### config.mk
export PLATFORM = asap7
export DESIGN_NAME = branch_train_unit
export DESIGN_NICKNAME = d
export VERILOG_FILES = /design/src/rtl/branch_train_unit.sv
export SDC_FILE = /design/constraint.sdc
export NUM_CORES = 2
export LEC_CHECK = 0
export ABC_AREA = 1
export BUFFER_PORTS_ARGS = -buffer_cell BUFx2_ASAP7_75t_R
export CAP_MARGIN = 20
export CELL_PAD_IN_SITES_DETAIL_PLACEMENT = 1
export CELL_PAD_IN_SITES_GLOBAL_PLACEMENT = 2
export CORE_ASPECT_RATIO = 0.9
export CORE_MARGIN = 0.75
export CORE_UTILIZATION = 42
export CORNER = BC
export DETAILED_ROUTE_END_ITERATION = 12
export GPL_TIMING_DRIVEN = 1
export PLACE_DENSITY = 0.81
export SKIP_LAST_GASP = 1
export SYNTH_ARGS = -nofsm -noshare
export SYNTH_HDL_FRONTEND = slang
export SYNTH_SLANG_ARGS = --single-unit
### constraint.sdc
# times in ps, capacitances in fF
create_clock -name clk_i -period 370 [get_ports clk_i]
set_input_delay 18.5 -clock clk_i [delete_from_list [all_inputs] [get_ports clk_i]]
set_output_delay 18.5 -clock clk_i [all_outputs]
set_load 0.5 [all_outputs]
### src/rtl/branch_train_unit.sv
// Tournament branch predictor training unit: owns local/global/choice PHTs and the committed
// global history, applies one retiring-branch update per cycle and serves a combinational fetch lookup.
module branch_train_unit #(
  parameter int IDX_W  = 8,
  parameter int HIST_W = 8,
  parameter int PC_W   = 32
) (
  input  logic              clk_i,
  input  logic              rst,
  input  logic              MD_train_vaild_i,
  input  logic              MD_jal_i,
  input  logic              MD_train_taken_i,
  input  logic              MD_train_predict_i,
  input  logic              MD_train_global_predict_i,
  input  logic              MD_train_local_predict_i,
  input  logic [HIST_W-1:0] MD_train_global_history_i,
  input  logic [PC_W-1:0]   MD_PC_i,
  input  logic [PC_W-1:0]   F_PC_i,
  input  logic [HIST_W-1:0] F_history_i,
  output logic              F_predict_o,
  output logic              F_global_predict_o,
  output logic              F_local_predict_o,
  output logic              init_done_o,
  output logic              mispredict_o,
  output logic [HIST_W-1:0] recover_history_o,
  output logic [HIST_W-1:0] commit_history_o
);

  localparam int DEPTH = 1 << IDX_W;
  localparam int FOLD_W = (IDX_W < HIST_W) ? IDX_W : HIST_W;

  typedef enum logic {INIT, RUN} state_t;

  state_t           state;
  logic [IDX_W-1:0] init_cnt;

  logic [1:0] lpht [DEPTH];
  logic [1:0] gpht [DEPTH];
  logic [1:0] cpht [DEPTH];

  function automatic logic [IDX_W-1:0] fold_hist(input logic [HIST_W-1:0] h);
    logic [IDX_W-1:0] r;
    r = '0;
    r[FOLD_W-1:0] = h[FOLD_W-1:0];
    return r;
  endfunction

  function automatic logic [1:0] sat_inc(input logic [1:0] c);
    return (c == 2'b11) ? c : c + 2'b01;
  endfunction

  function automatic logic [1:0] sat_dec(input logic [1:0] c);
    return (c == 2'b00) ? c : c - 2'b01;
  endfunction

  // Choice moves toward whichever component alone got the direction right.
  function automatic logic [1:0] choice_next(input logic [1:0] c, input logic g_ok,
                                             input logic l_ok);
    if (g_ok && !l_ok) return sat_inc(c);
    if (!g_ok && l_ok) return sat_dec(c);
    return c;
  endfunction

  logic             train_go;
  logic             md_miss;
  logic [IDX_W-1:0] md_lidx;
  logic [IDX_W-1:0] md_gidx;

  assign train_go = (state == RUN) && MD_train_vaild_i && !MD_jal_i;
  assign md_miss  = MD_train_predict_i != MD_train_taken_i;
  assign md_lidx  = MD_PC_i[IDX_W+1:2];
  assign md_gidx  = md_lidx ^ fold_hist(MD_train_global_history_i);

  // ---- p0 -> p1: retiring branch captured into the update register ----
  logic             vld_p1;
  logic [IDX_W-1:0] lidx_p1;
  logic [IDX_W-1:0] gidx_p1;
  logic             taken_p1;
  logic             gpred_p1;
  logic             lpred_p1;

  always_ff @(posedge clk_i) begin
    if (train_go) begin
      lidx_p1  <= md_lidx;
      gidx_p1  <= md_gidx;
      taken_p1 <= MD_train_taken_i;
      gpred_p1 <= MD_train_global_predict_i;
      lpred_p1 <= MD_train_local_predict_i;
    end
  end

  // ---- p1: read-modify-write of the three tables ----
  logic [1:0] lnew_p1;
  logic [1:0] gnew_p1;
  logic [1:0] cnew_p1;

  always_comb begin
    lnew_p1 = taken_p1 ? sat_inc(lpht[lidx_p1]) : sat_dec(lpht[lidx_p1]);
    gnew_p1 = taken_p1 ? sat_inc(gpht[gidx_p1]) : sat_dec(gpht[gidx_p1]);
    cnew_p1 = choice_next(cpht[lidx_p1], gpred_p1 == taken_p1, lpred_p1 == taken_p1);
  end

  always_ff @(posedge clk_i) begin
    if (state == INIT) begin
      lpht[init_cnt] <= 2'b01;
      gpht[init_cnt] <= 2'b01;
      cpht[init_cnt] <= 2'b10;
    end else if (vld_p1) begin
      lpht[lidx_p1] <= lnew_p1;
      gpht[gidx_p1] <= gnew_p1;
      cpht[lidx_p1] <= cnew_p1;
    end
  end

  always_ff @(posedge clk_i or posedge rst) begin
    if (rst) begin
      state             <= INIT;
      init_cnt          <= '0;
      init_done_o       <= 1'b0;
      vld_p1            <= 1'b0;
      mispredict_o      <= 1'b0;
      recover_history_o <= '0;
      commit_history_o  <= '0;
    end else begin
      vld_p1            <= train_go;
      mispredict_o      <= train_go && md_miss;
      recover_history_o <= (train_go && md_miss) ?
                           {MD_train_global_history_i[HIST_W-2:0], MD_train_taken_i} : '0;
      if (vld_p1) commit_history_o <= {commit_history_o[HIST_W-2:0], taken_p1};
      case (state)
        INIT: begin
          init_cnt <= init_cnt + 1'b1;
          if (&init_cnt) begin
            state       <= RUN;
            init_done_o <= 1'b1;
          end
        end
        default: state <= RUN;
      endcase
    end
  end

  // Fetch lookup; an in-flight update to the same entry is forwarded over the stale array value.
  logic [IDX_W-1:0] f_lidx;
  logic [IDX_W-1:0] f_gidx;
  logic [1:0]       f_lcnt;
  logic [1:0]       f_gcnt;
  logic [1:0]       f_ccnt;
  logic             run;

  assign run    = state == RUN;
  assign f_lidx = F_PC_i[IDX_W+1:2];
  assign f_gidx = f_lidx ^ fold_hist(F_history_i);
  assign f_lcnt = (vld_p1 && f_lidx == lidx_p1) ? lnew_p1 : lpht[f_lidx];
  assign f_gcnt = (vld_p1 && f_gidx == gidx_p1) ? gnew_p1 : gpht[f_gidx];
  assign f_ccnt = (vld_p1 && f_lidx == lidx_p1) ? cnew_p1 : cpht[f_lidx];

  assign F_local_predict_o  = run && f_lcnt[1];
  assign F_global_predict_o = run && f_gcnt[1];
  assign F_predict_o        = run && (f_ccnt[1] ? f_gcnt[1] : f_lcnt[1]);

  logic unused_pc_bits;
  assign unused_pc_bits = ^{MD_PC_i[PC_W-1:IDX_W+2], MD_PC_i[1:0],
                            F_PC_i[PC_W-1:IDX_W+2], F_PC_i[1:0],
                            MD_train_global_history_i[HIST_W-1]};

endmodule

* Word-level counts from Yosys, hierarchy flattened *
Memories as Yosys holds them, arrays and structs flattened. A register that Yosys moved wholly into a read port is not among the register bits.
Cells that the tools add are included.
W data, S select, Z words.

word-level totals
  bits in registers = 47
  memory bits (writable) = 1536
  input port bits = 88
  output and inout bits = 21
  logic and storage cells = 92
  memories = 3

cells by class
  add/sub/neg operators = 7
  equality and inequality tests = 8
  muxes and demuxes = 38
  bitwise logic cells = 3
  reduce and logical (&&, ||, !) cells = 21

memories
  name  words  bits a word  read ports  clocked after memory_dff  wr ports  RTL line  text
  cpht  256    2            2           1                         1         39        logic [1:0] cpht [DEPTH];
  gpht  256    2            2           1                         1         38        logic [1:0] gpht [DEPTH];
  lpht  256    2            2           1                         1         37        logic [1:0] lpht [DEPTH];

operator list
  operator               count
  $mux W8                7
  $mux W2                18
  $eq A8 B8 Y1           2
  $xor A8 B8 Y8          2
  $mux W1                13
  $logic_and A1 B1 Y1    10
  $reduce_and A9 Y1      1
  $add A8 B1 Y8 const B  1
  $reduce_and A8 Y1      1
  $add A2 B1 Y2 const B  3
  $eq A2 B2 Y1 const B   3
  $logic_not A2 Y1       3
  $reduce_or A2 Y1       3
  $sub A2 B1 Y2 const B  3
  $logic_not A1 Y1       3
  $eq A1 B1 Y1           2
  $ne A1 B1 Y1           1
  $not A1 Y1             1

* Depth between registers and ports, before layout *
  word-level depth = 10
  mapped depth = 21
  depth with buffers taken out = 16

* Least setup slack after synthesis *
Ideal clock, no wire load.

  path kind = flip-flop to flip-flop
  from = reg (tool-made name)
  to = mem cpht[29][1]
  setup time = 15.1 ps
  data arrival time = 312.6 ps
  required time = 354.9 ps
  setup slack = 42.3 ps
  cell stages (with the launch flop) = 21
  buffers on the path = 5
  period minus slack after synthesis = 327.7 ps
  cells stage by stage = DFFHQNx1 -> BUFx6f -> INVx4 -> BUFx6f -> BUFx3 -> OAI21x1 -> OAI21x1 -> NOR2x1 -> INVx1 -> AOI21x1 -> OAI21x1 -> AOI21x1 -> OAI21x1 -> AOI21x1 -> NOR3x1 -> OAI21x1 -> NOR2x2 -> BUFx6f -> BUFx6f -> NAND2x1 -> OA21x2

RTL lines
  item              RTL line
  end: declaration  39

==> results.json <==
{
  "place_ws_ps": -47.68,
  "holdCritPathClass": "primary input to flip-flop",
  "final_util_pct": 45.87,
  "period_needed_ps": 495.6,
  "hold-path-cell-count": 7,
  "numCtsBuffers": 93,
  "max_cap_viol_count": 0,
  "overflow": 0,
  "drt_first_iter_violations": 1507,
  "clkSlewWorstSetupHoldPaths_ps": 16,
  "hold_start": "MD_train_vaild_i",
  "nNetsFinal": 12510,
  "worst_path_most_repeated_cell": "AOI21x1",
  "r2r_cells": 21,
  "min_period_over_period_pct": 134.0,
  "syn_area_per_cell_um2": 0.1187,
  "drc": 0,
  "grt_max_degree": 83,
  "cts_tree": "done",
  "synth_cell_types": 39,
  "highest_layer": "M6",
  "async_reset_ff_share_pct": 1.751,
  "vias_per_cell": 8.286,
  "slowest_delay_ps": 62,
  "die_h_um": 56.77,
  "start_util_pct": 42.15,
  "rows": 204,
  "num_io_pins": 109,
  "synth_cells": 12010,
  "routed-wl-m3_um": 22780,
  "rsz0062_at_grt": "true",
  "critical-path-slowest-cell": "DFFHQNx3",
  "grt_pass1_wl_um": 62210,
  "diodes": 0,
  "clock_latency_ps": 105,
  "m4WireLength_um": 3708,
  "critPathKind": "flip-flop to output port",
  "layout_setup_ws_ps": -125.6,
  "grt_pass1_vias": 97750,
  "skew_ps": 15.90,
  "syn2layout_area_growth_pct": 8.827,
  "yosysSeqAreaShare_pct": 32.89,
  "max_freq_mhz": 2018,
  "worstSetupEndpointType": "output port",
  "gp_congestion": 0.6080,
  "finalHoldViolCount": 0,
  "relSlewSlack_pct": 3.113,
  "core-area_um2": 3382,
  "ir_drop_mv": 5.814,
  "r2r_end": "cpht[217][0]",
  "hold_end": "lidx_p1[7]",
  "vias": 108600,
  "power.density_nw_per_um2": 8944,
  "wl_per_cell_um": 3.345,
  "wirelength_um": 43830,
  "worst_ep_required_time_ps": 352,
  "drive_gt1_share_pct": 21.55,
  "critical_path_arrival_ps": 477,
  "p_leak_nw": 1140,
  "start_kind": "flip-flop",
  "violations": "negative setup slack",
  "critPathTopFamily": "compound AO/OA/AOI/OAI gates",
  "maxSlewViolCount": 0,
  "cts_sinks": 1599,
  "die-area_um2": 3571,
  "worst_pin_slew_ps": 310.0,
  "path_max_fanout": 9,
  "dieWidth_um": 62.91,
  "firstDrtPassIters": 5,
  "wl_m2_um": 16400,
  "hpwl_um": 30850,
  "clk_path_buf_depth": 4,
  "run_status": "finished, violations left",
  "synth_top_flop_cell": "DFFHQNx1",
  "globalRouteTotalUtil_pct": 14.29,
  "cts_root_buf": "BUFx16f",
  "port_buffers": 60,
  "finalSetupTns_ps": -71224,
  "cts.htree.levels": 3,
  "ys_warn_count": 1,
  "r2r_setup_slack_ps": -83,
  "crit_path_cell_trace": "INVx8 -> BUFx12f -> BUFx12f -> BUFx6f -> AO21x1 -> AO21x1 -> AOI21x1 -> INVx1 -> AOI21x1 -> AOI21x1 -> AOI21x1 -> NAND2x1 -> NAND2x1 -> NAND2x1 -> BUFx3 -> AOI21x1 -> AOI21x1 -> NAND2x1 -> AOI21x1 -> BUFx3",
  "ys_ff_latch": 1599,
  "path_buf_inv": 7,
  "synth_area_um2": 1425,
  "setup_violations": 1532,
  "finalPower_mw": 13.87,
  "ant_nets": 0
}
synth_stat cells, types with 3 or more instances:
library cell  count  area [µm²]
AOI21x1        1921       224.1
OA211x2           5      0.5832
INVx2             4      0.2333
AND5x1            4      0.4666
AOI211x1         29       5.074
BUFx5            19       2.216
OR2x2             4      0.3499
OAI22x1          25       3.645
BUFx2           487       35.50
NAND3x1          35       5.613
BUFx12f           8       2.100
BUFx6f           48       6.998
OAI21x1        1072       125.0
NAND2x1        1019       89.14
OR3x1             3      0.2624
BUFx3           183       16.01
NOR3x1            9       1.443
AOI221x1         20       4.082
AND2x2          553       48.38
XOR2x2           36       5.774
DFFASRHQNx1      28       10.61
AO221x1          28       4.082
OA21x2          762       77.77
NOR2x1         1579       138.1
DFFHQNx1       1571       458.1
AO21x1          793       69.37
BUFx4f           62       7.232
AND3x1          127       11.11
INVx1          1536       67.18
XNOR2x2           8       1.283
AOI22x1           4      0.5832
BUFx4            18       1.837
final cells by class:
cell class / instances / area, µm²
Timing Repair inverter: 2 / 0.2187
Sequential cell: 1599 / 468.9
Inverter: 1543 / 68.16
Clock inverter: 22 / 2.143
Multi-Input combinational cell: 8042 / 818.4
Tie cell: 28 / 1.225
Timing Repair Buffer: 1110 / 123.9
Clock buffer: 143 / 50.29
Tap cell: 614 / 17.90
Fill cell: 21840 / 1831
placed cells by master (no fill, tap or decap), drive strengths merged, types with 5 or more instances in the layout:
| cell | count |
|---|---|
| OAI21 | 1072 |
| NAND2 | 1019 |
| AND3 | 127 |
| OAI22 | 25 |
| NOR2 | 1581 |
| AO221 | 28 |
| OA21 | 762 |
| OA211 | 5 |
| AOI211 | 29 |
| NAND3 | 35 |
| XNOR2 | 8 |
| DFFHQN | 1571 |
| BUF | 1253 |
| AOI221 | 20 |
| AND2 | 553 |
| TIEHI | 28 |
| AO21 | 793 |
| DFFASRHQN | 28 |
| NOR3 | 9 |
| INV | 1566 |
| AOI21 | 1921 |
| XOR2 | 36 |
per-layer routing:
| metal | up-vias | global-route usage (%) |
|---|---|---|
| M1 | 39530 | - |
| M2 | 62820 | 32.78 |
| M3 | 5704 | 31.77 |
| M4 | 515 | 2.152 |
| M5 | 2 | 2.067 |
| M6 | 0 | 0 |
| M7 | - | 0 |
per-stage QoR:
step           cell area (µm²)  cells  hold WS [ps]
3_3_place_gp              1470  12700         32.21
3_5_place_dp              1470  12700         32.16
4_1_cts                   1544  13070        0.6640
2_1_floorplan             1426  12040         17.83
6_report                  1551  13100         23.36
5_1_grt                   1551  13100         14.60
kinds of logic after synthesis:
logic type,after synthesis,share of synthesized area [%]
flops,1599,32.89
other cells,1,0.003069
xor+xnor,44,0.4951
fa+ha+maj,1,0.009206
compound gates,4659,36.08
simple gates,3338,20.73
buf+inv,2368,9.791
worst min-delay path, cell delays in order:
cell    delay [ps]
BUFx2           10
BUFx2           12
BUFx2           12
AND3x1          27
BUFx6f          24
AO21x1          15
BUFx2           15
state kept, by name (all words and copies together), names as in the netlist, 8 cells and up, named ones only:
signal / flops
cpht: 512
gpht: 512
lpht: 512
commit_history_o: 8
gidx_p1: 8
init_cnt: 8
lidx_p1: 8
recover_history_o: 8
worst max-delay path by stage:
stage	from	end	cells after the start
final	flip-flop	F_predict_o	20
after global routing	flip-flop	F_predict_o	20
after CTS	flip-flop	F_local_predict_o	18
after detailed placement	flip-flop	cpht[118][1]	20
after global placement	flip-flop	cpht[205][0]	20
after floorplan	flip-flop	cpht[29][1]	20
repair_timing:
action                                   CTS  global route
setup buffers                             27            28
gates cloned                              10             7
hold buffers                             170             0
endpoints found under the setup margin  1180          1532
hold endpoints to repair                  73             0
resized for setup                         90            52
pin swaps                                 48            43
power by group:
group,internal (mW),total (mW),switching [mW]
Clock,4.08,6.65,2.57
Sequential,6.45,6.45,0
Combinational,0.305,0.772,0.466
Total,10.8,13.9,3.04
No activity file was read; power rests on OpenSTA's default activity.
